<file path="config.mk">
export PLATFORM = ihp-sg13g2
export DESIGN_NAME = prime_cert_loader_flat
export DESIGN_NICKNAME = d
export VERILOG_FILES = /design/src/rtl/prime_cert_loader_pkg.sv /design/src/rtl/prime_cert_loader_if.sv /design/src/rtl/prime_cert_loader_field_decode.sv /design/src/rtl/prime_cert_loader.sv /design/src/flat_wrapper.sv
export SDC_FILE = /design/constraint.sdc
export NUM_CORES = 1
export LEC_CHECK = 0
export BUFFER_PORTS_ARGS = -buffer_cell sg13g2_buf_2
export CAP_MARGIN = 20
export CELL_PAD_IN_SITES_DETAIL_PLACEMENT = 1
export CELL_PAD_IN_SITES_GLOBAL_PLACEMENT = 2
export CORE_ASPECT_RATIO = 1.2
export CORE_MARGIN = 17
export CORE_UTILIZATION = 36
export CTS_BUF_LIST = sg13g2_buf_4
export CTS_CLUSTER_SIZE = 6
export DETAILED_ROUTE_END_ITERATION = 8
export MAX_ROUTING_LAYER = Metal4
export PLACE_DENSITY = 0.85
export SLEW_MARGIN = 20
export SYNTH_ARGS = -nofsm -noshare
export SYNTH_HDL_FRONTEND = slang
export SYNTH_SLANG_ARGS = --single-unit
</file>
<file path="constraint.sdc">
create_clock -name clk -period 1.1 [get_ports clk]
set_input_delay 0.22 -clock clk [delete_from_list [all_inputs] [get_ports clk]]
set_output_delay 0.22 -clock clk [all_outputs]
set_load 0.05 [all_outputs]
</file>
<file path="src/rtl/prime_cert_loader_pkg.sv">
// Shared types and constants for the certificate loader: FSM encodings,
// error codes, field selectors and record-layout helpers.
package prime_cert_pkg;

   localparam logic [1:0] S_LOAD    = 2'd0;
   localparam logic [1:0] S_PRESENT = 2'd1;
   localparam logic [1:0] S_DRAIN   = 2'd2;

   localparam logic [1:0] ERR_SHORT = 2'b01;
   localparam logic [1:0] ERR_LONG  = 2'b10;
   localparam logic [1:0] ERR_RANGE = 2'b11;

   localparam int OFS_PRIMES = 3;

   typedef enum logic [2:0] {
      FLD_TARGET,
      FLD_FACT1,
      FLD_FACT2,
      FLD_PRIMES,
      FLD_GENS,
      FLD_POWS
   } cert_field_e;

   function automatic int cert_total(input int n);
      return 3 + 2*n + n*n;
   endfunction

   function automatic int ofs_gens(input int n);
      return n + 3;
   endfunction

   function automatic int ofs_pows(input int n);
      return 2*n + 3;
   endfunction

endpackage

</file>
<file path="src/rtl/prime_cert_loader_if.sv">
// Word-stream input and assembled-record output of the certificate loader.
interface prime_cert_loader_if #(
   parameter int BIT_WIDTH = 4,
   parameter int N         = 4
);
   logic                       in_valid;
   logic                       in_ready;
   logic [BIT_WIDTH-1:0]       in_data;
   logic                       in_last;
   logic                       out_valid;
   logic                       out_ready;
   logic [BIT_WIDTH-1:0]       target;
   logic [BIT_WIDTH-1:0]       fact1;
   logic [BIT_WIDTH-1:0]       fact2;
   logic [BIT_WIDTH*N-1:0]     all_primes;
   logic [BIT_WIDTH*N-1:0]     generators;
   logic [BIT_WIDTH*N*N-1:0]   pows;
   logic                       err;
   logic [1:0]                 err_code;
   logic [15:0]                rec_count;

   modport master (
      output in_valid, in_data, in_last, out_ready,
      input  in_ready, out_valid, target, fact1, fact2, all_primes,
             generators, pows, err, err_code, rec_count
   );

   modport slave (
      input  in_valid, in_data, in_last, out_ready,
      output in_ready, out_valid, target, fact1, fact2, all_primes,
             generators, pows, err, err_code, rec_count
   );
endinterface

</file>
<file path="src/rtl/prime_cert_loader_field_decode.sv">
// Maps a record word index to the destination field and the slot within it.
module cert_field_decode
   import prime_cert_pkg::*;
#(
   parameter int N  = 4,
   parameter int IW = 5,
   parameter int SW = 4
) (
   input  logic [IW-1:0] idx,
   output cert_field_e   fld,
   output logic [SW-1:0] slot
);
   localparam int OG = ofs_gens(N);
   localparam int OP = ofs_pows(N);

   always_comb begin
      int pos;
      pos  = int'(idx);
      fld  = FLD_TARGET;
      slot = '0;
      if (pos == 1) begin
         fld = FLD_FACT1;
      end else if (pos == 2) begin
         fld = FLD_FACT2;
      end else if (pos >= OP) begin
         fld  = FLD_POWS;
         slot = SW'(pos - OP);
      end else if (pos >= OG) begin
         fld  = FLD_GENS;
         slot = SW'(pos - OG);
      end else if (pos >= OFS_PRIMES) begin
         fld  = FLD_PRIMES;
         slot = SW'(pos - OFS_PRIMES);
      end
   end
endmodule

</file>
<file path="src/rtl/prime_cert_loader.sv">
// Certificate loader: assembles a word stream into a full certificate record.
// Define CERT_RANGE_CHECK_EN to reject records whose primes contain 0 or 1.
//
// state     | meaning
// S_LOAD    | accepting words into fields selected by idx
// S_PRESENT | record complete, out_valid high until consumer takes it
// S_DRAIN   | record overran its length, discard words up to in_last
module prime_cert_loader
   import prime_cert_pkg::*;
#(
   parameter int BIT_WIDTH = 4,
   parameter int N         = 4
) (
   input logic               clk,
   input logic               rst_n,
   prime_cert_loader_if.slave bus
);
   localparam int TOTAL = cert_total(N);
   localparam int IW    = $clog2(TOTAL);
   localparam int SW    = $clog2(N*N);

   logic [1:0]                state_q, state_d;
   logic [IW-1:0]             idx_q, idx_d;
   logic [BIT_WIDTH-1:0]      target_q, target_d;
   logic [BIT_WIDTH-1:0]      fact1_q, fact1_d;
   logic [BIT_WIDTH-1:0]      fact2_q, fact2_d;
   logic [BIT_WIDTH*N-1:0]    primes_q, primes_d;
   logic [BIT_WIDTH*N-1:0]    gens_q, gens_d;
   logic [BIT_WIDTH*N*N-1:0]  pows_q, pows_d;
   logic                      err_q, err_d;
   logic [1:0]                err_code_q, err_code_d;
   logic [15:0]               rec_count_q, rec_count_d;

   cert_field_e   fld;
   logic [SW-1:0] slot;
   logic          accept;
   logic          idx_last;
   logic          range_bad;

   cert_field_decode #(.N(N), .IW(IW), .SW(SW)) u_decode (
      .idx  (idx_q),
      .fld  (fld),
      .slot (slot)
   );

   assign accept   = bus.in_valid && (state_q != S_PRESENT);
   assign idx_last = (idx_q == IW'(TOTAL-1));

`ifdef CERT_RANGE_CHECK_EN
   logic range_flag_q, range_flag_d;
   logic word_bad;

   assign word_bad  = accept && (state_q == S_LOAD) && (fld == FLD_PRIMES)
                      && (bus.in_data <= BIT_WIDTH'(1));
   assign range_bad = range_flag_q || word_bad;

   // Flag lives for exactly one record, whatever way that record ends.
   always_comb begin
      range_flag_d = range_flag_q || word_bad;
      if (accept && bus.in_last) range_flag_d = 1'b0;
   end

   always_ff @(posedge clk or negedge rst_n) begin
      if (!rst_n) range_flag_q <= 1'b0;
      else        range_flag_q <= range_flag_d;
   end
`else
   assign range_bad = 1'b0;
`endif

   always_comb begin
      state_d     = state_q;
      idx_d       = idx_q;
      target_d    = target_q;
      fact1_d     = fact1_q;
      fact2_d     = fact2_q;
      primes_d    = primes_q;
      gens_d      = gens_q;
      pows_d      = pows_q;
      err_d       = 1'b0;
      err_code_d  = err_code_q;
      rec_count_d = rec_count_q;
      case (state_q)
         S_LOAD: begin
            if (accept) begin
               case (fld)
                  FLD_TARGET: target_d = bus.in_data;
                  FLD_FACT1:  fact1_d  = bus.in_data;
                  FLD_FACT2:  fact2_d  = bus.in_data;
                  FLD_PRIMES: primes_d[slot*BIT_WIDTH +: BIT_WIDTH] = bus.in_data;
                  FLD_GENS:   gens_d[slot*BIT_WIDTH +: BIT_WIDTH]   = bus.in_data;
                  default:    pows_d[slot*BIT_WIDTH +: BIT_WIDTH]   = bus.in_data;
               endcase
               if (bus.in_last) begin
                  idx_d = '0;
                  if (!idx_last) begin
                     err_d      = 1'b1;
                     err_code_d = ERR_SHORT;
                  end else if (range_bad) begin
                     err_d      = 1'b1;
                     err_code_d = ERR_RANGE;
                  end else begin
                     state_d = S_PRESENT;
                  end
               end else if (idx_last) begin
                  state_d = S_DRAIN;
               end else begin
                  idx_d = idx_q + 1'b1;
               end
            end
         end
         S_DRAIN: begin
            if (accept && bus.in_last) begin
               err_d      = 1'b1;
               err_code_d = ERR_LONG;
               idx_d      = '0;
               state_d    = S_LOAD;
            end
         end
         S_PRESENT: begin
            if (bus.out_ready) begin
               rec_count_d = rec_count_q + 16'd1;
               idx_d       = '0;
               state_d     = S_LOAD;
            end
         end
         default: begin
            state_d = S_LOAD;
            idx_d   = '0;
         end
      endcase
   end

   always_ff @(posedge clk or negedge rst_n) begin
      if (!rst_n) begin
         state_q     <= S_LOAD;
         idx_q       <= '0;
         target_q    <= '0;
         fact1_q     <= '0;
         fact2_q     <= '0;
         primes_q    <= '0;
         gens_q      <= '0;
         pows_q      <= '0;
         err_q       <= 1'b0;
         err_code_q  <= 2'b00;
         rec_count_q <= 16'd0;
      end else begin
         state_q     <= state_d;
         idx_q       <= idx_d;
         target_q    <= target_d;
         fact1_q     <= fact1_d;
         fact2_q     <= fact2_d;
         primes_q    <= primes_d;
         gens_q      <= gens_d;
         pows_q      <= pows_d;
         err_q       <= err_d;
         err_code_q  <= err_code_d;
         rec_count_q <= rec_count_d;
      end
   end

   assign bus.in_ready   = (state_q != S_PRESENT);
   assign bus.out_valid  = (state_q == S_PRESENT);
   assign bus.target     = target_q;
   assign bus.fact1      = fact1_q;
   assign bus.fact2      = fact2_q;
   assign bus.all_primes = primes_q;
   assign bus.generators = gens_q;
   assign bus.pows       = pows_q;
   assign bus.err        = err_q;
   assign bus.err_code   = err_code_q;
   assign bus.rec_count  = rec_count_q;
endmodule

</file>
<file path="src/flat_wrapper.sv">
// flat-port wrapper written by rule: the top's interface ports become plain ports
module prime_cert_loader_flat import prime_cert_pkg::*;
#(
   parameter int BIT_WIDTH = 4,
   parameter int N         = 4
)
  (clk, rst_n, bus_in_valid, bus_in_data, bus_in_last, bus_out_ready, bus_in_ready, bus_out_valid, bus_target, bus_fact1, bus_fact2, bus_all_primes, bus_generators, bus_pows, bus_err, bus_err_code, bus_rec_count);
  prime_cert_loader_if #(.BIT_WIDTH(BIT_WIDTH), .N(N)) bus_i ();
  input logic clk;
  input logic rst_n;
  input wire logic [$bits(bus_i.in_valid)-1:0] bus_in_valid;
  input wire logic [$bits(bus_i.in_data)-1:0] bus_in_data;
  input wire logic [$bits(bus_i.in_last)-1:0] bus_in_last;
  input wire logic [$bits(bus_i.out_ready)-1:0] bus_out_ready;
  output wire logic [$bits(bus_i.in_ready)-1:0] bus_in_ready;
  output wire logic [$bits(bus_i.out_valid)-1:0] bus_out_valid;
  output wire logic [$bits(bus_i.target)-1:0] bus_target;
  output wire logic [$bits(bus_i.fact1)-1:0] bus_fact1;
  output wire logic [$bits(bus_i.fact2)-1:0] bus_fact2;
  output wire logic [$bits(bus_i.all_primes)-1:0] bus_all_primes;
  output wire logic [$bits(bus_i.generators)-1:0] bus_generators;
  output wire logic [$bits(bus_i.pows)-1:0] bus_pows;
  output wire logic [$bits(bus_i.err)-1:0] bus_err;
  output wire logic [$bits(bus_i.err_code)-1:0] bus_err_code;
  output wire logic [$bits(bus_i.rec_count)-1:0] bus_rec_count;
  assign bus_i.in_valid = bus_in_valid;
  assign bus_i.in_data = bus_in_data;
  assign bus_i.in_last = bus_in_last;
  assign bus_i.out_ready = bus_out_ready;
  assign bus_in_ready = bus_i.in_ready;
  assign bus_out_valid = bus_i.out_valid;
  assign bus_target = bus_i.target;
  assign bus_fact1 = bus_i.fact1;
  assign bus_fact2 = bus_i.fact2;
  assign bus_all_primes = bus_i.all_primes;
  assign bus_generators = bus_i.generators;
  assign bus_pows = bus_i.pows;
  assign bus_err = bus_i.err;
  assign bus_err_code = bus_i.err_code;
  assign bus_rec_count = bus_i.rec_count;
  prime_cert_loader #(.BIT_WIDTH(BIT_WIDTH), .N(N)) u_core (.clk(clk), .rst_n(rst_n), .bus(bus_i));
endmodule
</file>
======== Yosys cells after proc, flatten, opt, wreduce, memory -nomap -nowiden ========
Index checks and enable logic that the tools add are counted.
storage, ports and cells
  register bits after elaboration ......... 134
  input bits .............................. 9
  output and inout bits ................... 129
  logic and storage cells ................. 94
operators by class
  $add $sub $neg .......................... 6
  magnitude comparators ................... 3
  eq/ne operators ......................... 17
  shifts and indexed selects .............. 4
  multiplexer cells ....................... 36
  bitwise gates (word level) .............. 1
  reduce and logical (&&, ||, !) cells .... 16
operators by type and width
  kind                       count
  $bwmux W64                 1
  $shift A4 B34 Y64 const A  1
  $shiftx A4 B34 Y64         1
  $neg A6 Y34                1
  $shift A4 B34 Y16 const A  1
  $shiftx A4 B34 Y16         1
  $bwmux W16                 2
  $mux W5                    5
  $mux W2                    11
  $mux W4                    5
  $reduce_and A3 Y1          6
  $add A16 B1 Y16 const B    1
  $pmux W5 S3                1
  $mux W3                    4
  $ne A2 B1 Y1 const B       4
  $reduce_and A4 Y1          2
  $eq A3 B2 Y1 const B       2
  $ne A2 B2 Y1 const B       3
  $pmux W2 S3                1
  $add A5 B1 Y5 const B      1
  $eq A5 B2 Y1 const B       1
  $eq A5 B3 Y1 const B       1
  $eq A5 B5 Y1 const B       1
  $ge A5 B2 Y1 const B       1
  other kinds (21)           25

======== Depth between registers and ports, before layout ========
Gate-level depths: netlist (run 1).
  depth after elaboration ................. 10
  mapped depth ............................ 7
  depth with buffers taken out ............ 4

======== By module ========
From an unflattened synthesis (run 1), not the netlist that was laid out.
second synthesis, totals
  cells, all modules ...................... 461
  area total of the unflattened synthesis .. 10713.8 µm²
by module, submodules not included
  module             instances  cells each  area an instance (µm²)  seq. area each (µm²)
  prime_cert_loader  1          441         10521.5                 6564.5
  cert_field_decode  1          20          192.3                   0.0

======== Worst setup path after synthesis (run 1) ========
No wires, ideal clock.
  path kind ............................... reg2reg
  from .................................... register u_core.state_q[1]
  to ...................................... register u_core.rec_count_q[9] (netlist: u_core.bus.rec_count[9])
  setup time .............................. 0.130 ns
  data arrival time ....................... 1.074 ns
  data required time ...................... 0.970 ns
  path slack .............................. -0.104 ns
  cell stages (with the launch flop) ...... 7
  path buffers ............................ 2
  period minus slack after synthesis ...... 1.204 ns
  cells stage by stage .................... dfrbpq_1 -> buf_16 -> nand2b_2 -> nor4_1 -> buf_2 -> nand4_1 -> xnor2_1
between the ends
  longest elaborated chain between the ends .. 2
RTL lines
  element                             line                      text
  start, declared                     prime_cert_loader.sv:22   logic [1:0] state_q, state_d;
  start signal, assigned              prime_cert_loader.sv:148  state_q <= state_d;
  $eq A2 B1 Y1                        prime_cert_loader.sv:83   case (state_q)
  $reduce_and A2 Y1 (no source line)  --
  end signal, assigned                prime_cert_loader.sv:158  rec_count_q <= rec_count_d;
  end, declared                       prime_cert_loader.sv:32   logic [15:0] rec_count_q, rec_count_d;
No other way between the ends.
A chain may end at the register's enable or synchronous reset.

======== Final worst setup path (run 1) ========
  from .................................... register u_core.state_q[1]
  to ...................................... output bus_out_valid
between the ends
  longest elaborated chain between the ends .. 1
RTL lines
  element        line                      text
  $eq A2 B1 Y1   prime_cert_loader.sv:163  assign bus.out_valid = (state_q == S_PRESENT);
  end, declared  flat_wrapper.sv:16        output wire logic [$bits(bus_i.out_valid)-1:0] bus_out_valid;
No other way between the ends.

==> results of run 1 <==
## placed cells by master, fill, tap and decap left out, types with 5 or more instances in the layout
cell / n
buf_2: 167
dfrbpq_1: 125
mux2_1: 104
buf_4: 62
buf_1: 58
buf_8: 21
inv_1: 19
nor2_2: 17
nand3_1: 15
xnor2_1: 14
nand2_1: 13
o21ai_1: 12
nand4_1: 12
nor3_1: 9
dfrbpq_2: 9
a21o_1: 6
nor2_1: 5
nor2b_2: 5
a21oi_1: 5
nor4_2: 5
## final cells by class
cell class,instances,share of cell area (%)
clock buffer,49,5.23
timing repair buffer,260,19.6
multi-input combinational,251,25.7
clock inverter,7,0.280
sequential,134,48.4
inverter,14,0.748
## routing by layer
| metal | vias to the layer above | track usage (%) | share of wire, % |
|---|---|---|---|
| Metal2 | 1994 | 19.7 | 54 |
| Metal1 | 2170 | - | - |
| Metal5 | - | - | 0 |
| Metal4 | 0 | 0.332 | 2.5 |
| Metal3 | 43 | 11.8 | 43 |
## through the flow
stage,instance area (sq um),hold WS [ns]
floorplan,10500,0.317
detailed placement,12400,0.287
CTS,13500,0.0300
finish,13600,0.0515
global placement,12400,0.277
global route,13600,0.00193
## synth_stat cells, drive strengths merged
| cell type | number | area share [%] |
|---|---|---|
| a21oi | 5 | 0.43 |
| o21ai | 12 | 1.0 |
| mux2 | 104 | 18 |
| or2 | 4 | 0.35 |
| buf | 34 | 3.9 |
| nand2b | 5 | 0.48 |
| nor3 | 12 | 1.2 |
| nor4 | 5 | 0.93 |
| nor2 | 22 | 2.0 |
| nor2b | 8 | 0.83 |
| nand3 | 15 | 1.3 |
| nand2 | 16 | 1.2 |
| dfrbpq | 134 | 62 |
| xnor2 | 14 | 1.9 |
| inv | 14 | 0.85 |
| a221oi | 1 | 0.14 |
| and4 | 2 | 0.28 |
| nand4 | 12 | 1.2 |
| nand3b | 1 | 0.12 |
| and2 | 4 | 0.35 |
| a21o | 6 | 0.73 |
| a22oi | 1 | 0.10 |
| xor2 | 2 | 0.28 |
## worst register-to-register path: stages (launching register included)
cell      delay (ns)
dfrbpq_2        0.19
buf_8           0.07
nand2b_2        0.11
buf_1           0.09
nor4_2          0.17
buf_8           0.13
nand4_1         0.12
xnor2_1         0.12
## registers in the layout, indices dropped and copies added (netlist names)
signal,cells
u_core.bus.err,1
u_core.bus.fact2,4
u_core.bus.pows,64
u_core.bus.generators,16
u_core.idx_q,5
u_core.bus.err_code,2
u_core.bus.target,4
u_core.bus.fact1,4
u_core.state_q,2
u_core.bus.rec_count,16
u_core.bus.all_primes,16
## logic make-up after synthesis
group           after synthesis  share of synthesized area, %
mux                         104                          18.0
flops                       134                          62.5
compound gates               25                          2.43
xor+xnor                     16                          2.21
simple gates                106                          10.2
buf+inv                      48                          4.73
## path summary, 6_finish.rpt
path                       slack, ns                           startpoint                              endpoint  cells after the start
min reg2reg                     0.29  u_core.bus.rec_count[2]$_DFFE_PN0P_   u_core.bus.rec_count[2]$_DFFE_PN0P_                      1
max reg2reg                    -0.02        u_core.state_q[1]$_DFFE_PN0P_   u_core.bus.rec_count[9]$_DFFE_PN0P_                      7
max                            -0.07        u_core.state_q[1]$_DFFE_PN0P_                         bus_out_valid                      5
max in group asynchronous       0.53                                rst_n       u_core.bus.pows[13]$_DFFE_PN0P_                      4
min                             0.05                          bus_in_last         u_core.state_q[1]$_DFFE_PN0P_                      3
min in group asynchronous       0.21                                rst_n  u_core.bus.all_primes[2]$_DFFE_PN0P_                      2
## what timing repair did
action / 4_1_cts / 5_1_grt
setup endpoints to repair: 89 / 126
pin swaps: 15 / 20
setup buffers: 12 / 7
resized for setup: 29 / 17
## where the power goes
group,total [mW],switching [mW],internal (mW)
clock network,2.91,1.27,1.64
logic,1.85,1.22,0.636
registers,7.39,0.178,7.21
==> key figures, run 1 <==
Run status
  • Status: complete, but fails checks
  • Failing checks: fanout limit, setup timing

Timing
  • Final critical-path share of the clock period: 106%
  • Max-fanout violation count: 1
  • Clock Skews: 0.0118 ns
  • Worst-Margin Slew: 0.233 ns
  • Slew HR: 90.7%
  • F_max: 0.854 GHz
  • TNS Setup: -0.281 ns
  • Final setup viols: 19
  • Final hold vios: 0
  • RSZ-0062 raised after global routing: true
  • Slew Limit Fails: 0
  • Final WS setup: -0.0710 ns
  • Final critical-path required period: 1.17 ns

Clock network
  • Clock Latency Late Sink: 0.39 ns
  • # hold bufs at CTS: 0
  • Clock-pin slew on the worst setup and hold paths: 0.04 ns
  • Total clock buffers created by CTS: 49
  • H-tree levels: 5
  • Root Buffer: buf_4
  • Sink Count: 134
  • CTS tree: done
  • Max Root-Sink Buffers: 3

Job
  • Max Cap Viol: 0

Routing
  • Routed wl Metal3: 10.3 mm
  • DR WL Metal4: 594 microns
  • Vias per cell: 5.88
  • DRC viols: 0
  • Pre-antenna DRT Iters: 4
  • Drt total wl: 24.0 mm
  • Vias: 4207
  • First DRT Iteration DRCs: 182
  • Metal2 Wirelength: 13.0 mm
  • Avg WL per Cell: 33.5 microns
  • Post-route antenna net violation count: 0

Worst setup path
  • Arr. time, crit path: 0.95 ns
  • Slowest CP cell: dfrbpq_2
  • Crit path max-delay family: buffers and inverters
  • Worst Path Max Fanout: 3
  • Most frequent CP cell: buf_8
  • CP Cell Sequence: buf_8, nand2b_2, buf_8, inv_8, buf_16
  • Critical path endpoint category: primary output
  • CP required: 0.88 ns
  • Critical path startpoint category: register
  • Kind of critical path: register to primary output
  • WP buf/inv: 4
  • CP max stage delay: 0.19 ns

Global route
  • Vias in the first global route: 4753
  • First-pass GRT wire length: 35.9 mm
  • GRT Total Usage: 10.7%
  • Largest net degree at the start of global routing: 17
  • Initial antenna violation count: 0
  • GRT Residual Overflow: 0

Floorplan
  • Cell Rows: 49
  • Initial core utilization: 36.5%
  • Core Area: 0.0288 sq mm
  • Die area: 0.0420 sq mm
  • Die Wd: 190 microns
  • Chip height: 221 microns
  • IO Pins: 138
  • Number of well taps: 0

Logic synthesis
  • Mapped Nets: 442
  • Sequential element share of the synthesized area: 62.5%
  • Syn. warnings: 1
  • Post-Syn Area: 0.0105 sq mm
  • Syn Inst Count: 433
  • FF+latch count, synth: 134
  • Syn_area_per_cell: 24.3 sq um
  • Post-synth cell types: 34

Min path
  • Worst Hold Class: primary input to register

Placement
  • Detailed Place HPWL: 18.3 mm
  • RD Place Congestion: 0.699
  • Placed Cells: 642
  • I/O Buffers: 137
  • Setup WS pre-CTS: -0.103 ns

Pwr
  • Power per cell area: 894 mW/mm^2
  • Total Power: 12.2 mW
  • Leak: 983 nW
  • Max IR drop VDD: 9120 uV

Layout
  • Area growth from synthesis to layout: 29.3%
  • Reg area: 0.00658 sq mm
  • Final core occ: 47.2%
  • Diodes inserted: 0
  • Layout cell share with drive strength beyond 1: 41.8%
  • Area of the multi-input gates: 0.00349 sq mm
  • Filler instances: 1863
  • Layout Cells excl Fill: 715
  • Final #Nets: 719
Power figures use the tool's default switching activity.
==> run 2, diff against run 1 <==
--- a/config.mk
+++ b/config.mk
@@ -11,12 +11,12 @@
 export CELL_PAD_IN_SITES_GLOBAL_PLACEMENT = 2
 export CORE_ASPECT_RATIO = 1.2
 export CORE_MARGIN = 17
-export CORE_UTILIZATION = 36
+export CORE_UTILIZATION = 43
 export CTS_BUF_LIST = sg13g2_buf_4
 export CTS_CLUSTER_SIZE = 6
 export DETAILED_ROUTE_END_ITERATION = 8
 export MAX_ROUTING_LAYER = Metal4
-export PLACE_DENSITY = 0.85
+export PLACE_DENSITY = 0.95
 export SLEW_MARGIN = 20
 export SYNTH_ARGS = -nofsm -noshare
 export SYNTH_HDL_FRONTEND = slang
==> constraint.sdc (replaced) <==
create_clock -name clk -period 1.5 [get_ports clk]
set_input_delay 0.3 -clock clk [delete_from_list [all_inputs] [get_ports clk]]
set_output_delay 0.3 -clock clk [all_outputs]
set_load 0.05 [all_outputs]
==> run 2 against run 1 <==
  * The flow finishes with violations (fanout limit)
  * Die area shrank 14%
  * First-iteration DRC count shrank 24%
  * Sequential power shrank 27%
  * Total power shrank 27%
  * Register-to-register slack gained 0.13 ns
  * Utilization grew 6.0 points
  * Global-route usage grew 1.2 points
  * Count of clock-buffer cells in the layout is the same
  * Sequential share of layout area grew 3.8 points
  * Hold slack gained 0.10 ns
  * Critical path type is now register to register
==> key figures, run 2 (same netlist as run 1, synthesis figures left out) <==
Run status
  • Status: complete, but fails checks
  • Failing checks: fanout limit

Clock network
  • Clock-pin slew on the worst setup and hold paths: 0.04 ns
  • Sink Count: 134
  • Root Buffer: buf_4
  • CTS tree: done
  • Clock Latency Late Sink: 0.38 ns
  • H-tree levels: 5
  • Total clock buffers created by CTS: 49
  • Max Root-Sink Buffers: 3

Floorplan
  • Chip height: 205 microns
  • Die Wd: 177 microns
  • Cell Rows: 44
  • Die area: 0.0363 sq mm
  • Core Area: 0.0236 sq mm
  • IO Pins: 138
  • Initial core utilization: 44.5%
  • Number of well taps: 0

Layout
  • Final #Nets: 655
  • Filler instances: 1445
  • Diodes inserted: 0
  • Area growth from synthesis to layout: 19.6%
  • Most frequent cells in the layout: buf_2 (144), dfrbpq_1 (134), mux2_1 (104), buf_4 (52), buf_1 (48)
  • Max reg flops: 64
  • Fin area: 0.0126 sq mm
  • Final core occ: 53.2%
  • Most common cell after layout, fill and taps aside: buf_2
  • Layout cell share with drive strength beyond 1: 34.6%

Pwr
  • Seq pwr share: 61.4%
  • Sw frac: 22.1%
  • Max IR drop VDD: 5180 uV
  • Combinational share of power: 14.4%
  • Psw: 1.95 mW
  • Power per cell area: 702 mW/mm^2
  • Leak: 715 nW
  • Cell Int Power: 6.88 mW
  • Clock Power Share: 24.3%

Routing
  • Vias: 4037
  • Post-route antenna net violation count: 0
  • Drt total wl: 23.2 mm
  • First DRT Iteration DRCs: 139
  • DRC viols: 0
  • Avg WL per Cell: 35.6 microns
  • Vias per cell: 6.21
  • Pre-antenna DRT Iters: 4

Global route
  • Initial antenna violation count: 0
  • First-pass GRT wire length: 34.7 mm
  • Largest net degree at the start of global routing: 17
  • GRT Total Usage: 12.0%
  • Vias in the first global route: 4398
  • GRT Residual Overflow: 0

Min path
  • Hold Path Depth: 3
  • Worst Hold Launch: bus_in_valid
  • Hold EP: u_core.state_q[1]$_DFFE_PN0P_
  • Worst Hold Class: primary input to register

Worst setup path
  • WP buf/inv: 1
  • Critical path endpoint category: register
  • CP Cell Sequence: buf_2, nand2b_1, nor3_1, nor3_1, a21o_1
  • CP max stage delay: 0.37 ns
  • Slowest CP cell: nor3_1
  • CP required: 1.77 ns
  • Reg2reg start: u_core.idx_q[1]$_DFFE_PN0P_
  • R2R setup slack: 0.11 ns
  • Crit path max-delay family: simple AND/OR/NAND/NOR gates
  • Most frequent CP cell: nor3_1
  • Critical path startpoint category: register
  • R2R cell count: 5
  • Worst r2r dst: u_core.idx_q[0]$_DFFE_PN0P_
  • Worst Path Max Fanout: 7
  • Kind of critical path: register to register
  • Arr. time, crit path: 1.65 ns

Timing
  • Final critical-path share of the clock period: 92.4%
  • RSZ-0062 raised after global routing: false
  • Final hold vios: 0
  • Final setup viols: 0
  • F_max: 0.722 GHz
  • Clock Skews: 0.0124 ns
  • Max-fanout violation count: 1
  • Slew HR: 83.7%
  • Slew Limit Fails: 0
  • Final critical-path required period: 1.39 ns
  • Worst-Margin Slew: 0.408 ns

Placement
  • Post-DP Area: 0.0118 sq mm
  • I/O Buffers: 137
  • RD Place Congestion: 0.638
  • Detailed Place HPWL: 17.7 mm

Job
  • Max Cap Viol: 0
-- run 2: changes by cell type in the layout (fill, tap and decap cells not counted), moves of 4 or more --
cell	before	now
buf_1	58	48
buf_2	167	144
buf_4	62	52
buf_8	21	1
dfrbpq_1	125	134
dfrbpq_2	9	0
nor2_1	5	9
nor2_2	17	13
-- run 2: repair_timing --
action	4_1_cts	5_1_grt
hold buffers	0	0
resized for setup	0	0
setup buffers	0	3
setup endpoints to repair	0	21
-- run 2: layer usage --
metal   vias up  global-route usage (%)  routed length [microns]
Metal4        0                       0                      388
Metal5        -                       -                        0
Metal2     1941                    23.6                    13400
Metal1     2038                       -                        -
Metal3       58                    12.2                     9390
-- run 2: power groups by stage --
stage | combinational [mW] | sequential (mW) | clock, mW
detailed placement | 1.28 | 5.47 | 0
global placement | 1.26 | 5.46 | 0
finish | 1.27 | 5.42 | 2.14
global route | 1.34 | 5.44 | 2.34
floorplan | 0.315 | 5.97 | 0
CTS | 1.28 | 5.42 | 2.17
-- run 2: worst register-to-register path, stage by stage (launching register included) --
cell	delay [ns]
dfrbpq_1	0.24
buf_2	0.16
nand2b_1	0.28
nor3_1	0.37
nor3_1	0.11
a21o_1	0.12
-- run 2: per-stage QoR --
stage	instances	TNS (ns)	setup slack (ns)	hold WS (ns)	power, mW
6_report	650	0	0.115	0.155	8.83
5_1_grt	650	0	0.00538	0.115	9.12
4_1_cts	647	0	0.0458	0.136	8.87
3_5_place_dp	592	-0.00929	-0.00929	0.276	6.75
3_3_place_gp	592	0	0.0728	0.271	6.72
2_1_floorplan	433	0	0.296	0.352	6.29
-- run 2: worst max path at each step --
stage | startpoint | endpoint | slack (ns) | cells past startpoint
floorplan | u_core.state_q[1]$_DFFE_PN0P_ | u_core.bus.rec_count[9]$_DFFE_PN0P_ | 0.30 | 6
global placement | bus_in_valid | u_core.bus.pows[59]$_DFFE_PN0P_ | 0.07 | 5
detailed placement | bus_out_ready | u_core.bus.rec_count[8]$_DFFE_PN0P_ | -0.009 | 7
CTS | u_core.idx_q[3]$_DFFE_PN0P_ | u_core.bus.generators[9]$_DFFE_PN0P_ | 0.05 | 4
global route | u_core.idx_q[3]$_DFFE_PN0P_ | u_core.bus.pows[10]$_DFFE_PN0P_ | 0.005 | 5
finish | u_core.idx_q[1]$_DFFE_PN0P_ | u_core.idx_q[0]$_DFFE_PN0P_ | 0.11 | 5
-- run 2: cell type report --
class / count / area (sq um) / share of cell area [%]
Sequential cell: 134 / 6560 / 52.2
Multi-Input combinational cell: 251 / 3450 / 27.4
Timing Repair Buffer: 196 / 1720 / 13.7
Clock buffer: 49 / 711 / 5.66
Inverter: 14 / 88.9 / 0.707
Clock inverter: 6 / 32.7 / 0.260
==> run 3, diff against run 2 <==
--- a/config.mk
+++ b/config.mk
@@ -11,12 +11,12 @@
 export CELL_PAD_IN_SITES_GLOBAL_PLACEMENT = 2
 export CORE_ASPECT_RATIO = 1.2
 export CORE_MARGIN = 17
-export CORE_UTILIZATION = 43
+export CORE_UTILIZATION = 39
 export CTS_BUF_LIST = sg13g2_buf_4
 export CTS_CLUSTER_SIZE = 6
 export DETAILED_ROUTE_END_ITERATION = 8
 export MAX_ROUTING_LAYER = Metal4
-export PLACE_DENSITY = 0.95
+export PLACE_DENSITY = 0.88
 export SLEW_MARGIN = 20
 export SYNTH_ARGS = -nofsm -noshare
 export SYNTH_HDL_FRONTEND = slang
==> run 3 against run 2 <==
  * The run still ends with fanout limit unresolved
  * Count of clock-buffer cells in the layout stayed put
  * Wire length is 0.62% lower
  * Utilization is 5.7 points lower
  * Global-route usage is 0.85 points lower
  * Hold slack better by 0.0020 ns
  * Non-clock buffer count is 1 higher
  * First-iteration DRC count is 53% higher
  * Sequential power hardly changed
  * Sequential share of layout area hardly changed
  * Critical endpoint is now u_core.bus.pows[7]$_DFFE_PN0P_
==> key figures, run 3 (same netlist as run 1, synthesis figures left out) <==
Floorplan
  • Core Area: 0.0265 sq mm
  • Number of well taps: 0
  • Die Wd: 184 microns
  • Die area: 0.0393 sq mm
  • IO Pins: 138
  • Chip height: 214 microns
  • Cell Rows: 47
  • Initial core utilization: 39.6%

Timing
  • RSZ-0062 raised after global routing: false
  • Slew HR: 82.0%
  • Max-fanout violation count: 1
  • F_max: 0.714 GHz
  • Final hold vios: 0
  • Clock Skews: 0.0133 ns
  • Final critical-path share of the clock period: 93.4%
  • Final WS setup: 0.0989 ns
  • TNS Setup: 0 ns
  • Slew Limit Fails: 0
  • Worst-Margin Slew: 0.451 ns
  • Final critical-path required period: 1.40 ns
  • Final setup viols: 0

Routing
  • First DRT Iteration DRCs: 213
  • Post-route antenna net violation count: 0
  • Vias: 3969
  • DR WL Metal4: 227 microns
  • Routed wl Metal3: 9.37 mm
  • Vias per cell: 6.10
  • DRC viols: 0
  • Drt total wl: 23.0 mm
  • Metal2 Wirelength: 13.4 mm
  • Avg WL per Cell: 35.4 microns
  • Pre-antenna DRT Iters: 4

Clock network
  • Total clock buffers created by CTS: 49
  • CTS tree: done
  • H-tree levels: 5
  • Sink Count: 134
  • Clock-pin slew on the worst setup and hold paths: 0.04 ns
  • Root Buffer: buf_4
  • # hold bufs at CTS: 0
  • Clock Latency Late Sink: 0.38 ns
  • Max Root-Sink Buffers: 3

Global route
  • Largest net degree at the start of global routing: 17
  • GRT Total Usage: 11.1%
  • Metal2 usage: 21.7%
  • Initial antenna violation count: 0
  • Grt peak-use layer: Metal2
  • First-pass GRT wire length: 34.9 mm
  • Metal3 GRT Util: 11.5%
  • GRT Residual Overflow: 0
  • GR Layer Usage Metal4: 0.0229%
  • Vias in the first global route: 4409

Layout
  • Diodes inserted: 0
  • Layout cell share with drive strength beyond 1: 35.0%
  • Area growth from synthesis to layout: 19.7%
  • Max reg flops: 64
  • Final #Nets: 656
  • Most frequent cells in the layout: buf_2 (146), dfrbpq_1 (133), mux2_1 (104), buf_4 (52), buf_1 (47)
  • Final core occ: 47.4%
  • Most common cell after layout, fill and taps aside: buf_2

Pwr
  • Max IR drop VDD: 4830 uV
  • Power per cell area: 702 mW/mm^2
  • Leak: 895 nW

Worst setup path
  • Slowest CP cell: nor4_2
  • CP required: 1.76 ns
  • Arr. time, crit path: 1.66 ns
  • Critical path endpoint category: register
  • CP max stage delay: 0.38 ns
  • Critical path startpoint category: register
  • CP Cell Sequence: inv_8, nor4_2, nand3_1, mux2_1
  • Worst Path Max Fanout: 7
  • Kind of critical path: register to register

Min path
  • Worst Hold Class: primary input to register

Placement
  • RD Place Congestion: 0.640
  • I/O Buffers: 137
  • Detailed Place HPWL: 17.8 mm
  • Setup WS pre-CTS: 0.0282 ns

Run status
  • Failing checks: fanout limit
  • Status: complete, but fails checks

Job
  • Max Cap Viol: 0
==> run 3: cell types whose count changed in the layout (fill, tap and decap cells not counted) <==
cell and change:
buf_1 -1, buf_2 +2, dfrbpq_2 +1, dfrbpq_1 -1
==> run 3: final timing paths <==
path / to / cells after the start / slack, ns / from
min reg2reg: u_core.bus.rec_count[15]$_DFFE_PN0P_ / 1 / 0.28 / u_core.bus.rec_count[15]$_DFFE_PN0P_
min in group asynchronous: u_core.bus.pows[7]$_DFFE_PN0P_ / 2 / 0.30 / rst_n
min: u_core.state_q[1]$_DFFE_PN0P_ / 3 / 0.16 / bus_in_valid
max reg2reg: u_core.bus.pows[7]$_DFFE_PN0P_ / 4 / 0.1 / u_core.idx_q[3]$_DFFE_PN0P_
max in group asynchronous: u_core.bus.pows[58]$_DFFE_PN0P_ / 3 / 0.81 / rst_n
max: u_core.bus.pows[7]$_DFFE_PN0P_ / 4 / 0.1 / u_core.idx_q[3]$_DFFE_PN0P_
==> run 3: power breakdown <==
group | switching (mW) | total [mW] | internal, mW
clock | 0.926 | 2.13 | 1.20
sequential | 0.147 | 5.43 | 5.28
combinational | 0.872 | 1.27 | 0.397
==> run 3: final cells by class <==
cell class | count | area (sq um)
clock buffer | 49 | 711
timing repair buffer | 197 | 1730
fill | 1670 | 13900
multi-input combinational | 251 | 3450
clock inverter | 6 | 32.7
inverter | 14 | 88.9
sequential | 134 | 6570
==> run 3: per-stage QoR <==
stage | hold slack (ns) | power, mW | std cells | instance area, sq um
2_1_floorplan | 0.352 | 6.29 | 433 | 10500
3_3_place_gp | 0.272 | 6.73 | 593 | 11800
3_5_place_dp | 0.276 | 6.77 | 593 | 11800
4_1_cts | 0.133 | 8.89 | 648 | 12500
5_1_grt | 0.124 | 9.13 | 651 | 12600
6_report | 0.157 | 8.83 | 651 | 12600
==> run 3: layer usage <==
metal,vias to the layer above,part of all wire [%]
Metal5,-,0
Metal4,0,0.99
Metal3,33,41
Metal2,1898,58
Metal1,2038,-
==> run 3: critical path: cells and delay by family, from the launching register on <==
kind / cells / cell delay (ns)
and+or+nand+nor: 2 / 0.72
DFF: 1 / 0.30
buffers and inverters: 1 / 0.06
muxes: 1 / 0.20
==> run 3: repair_timing <==
item	4_1_cts	5_1_grt
endpoints found under the hold margin	0	0
setup endpoints to repair	0	13
setup buffers	0	3
gates resized for setup	0	1
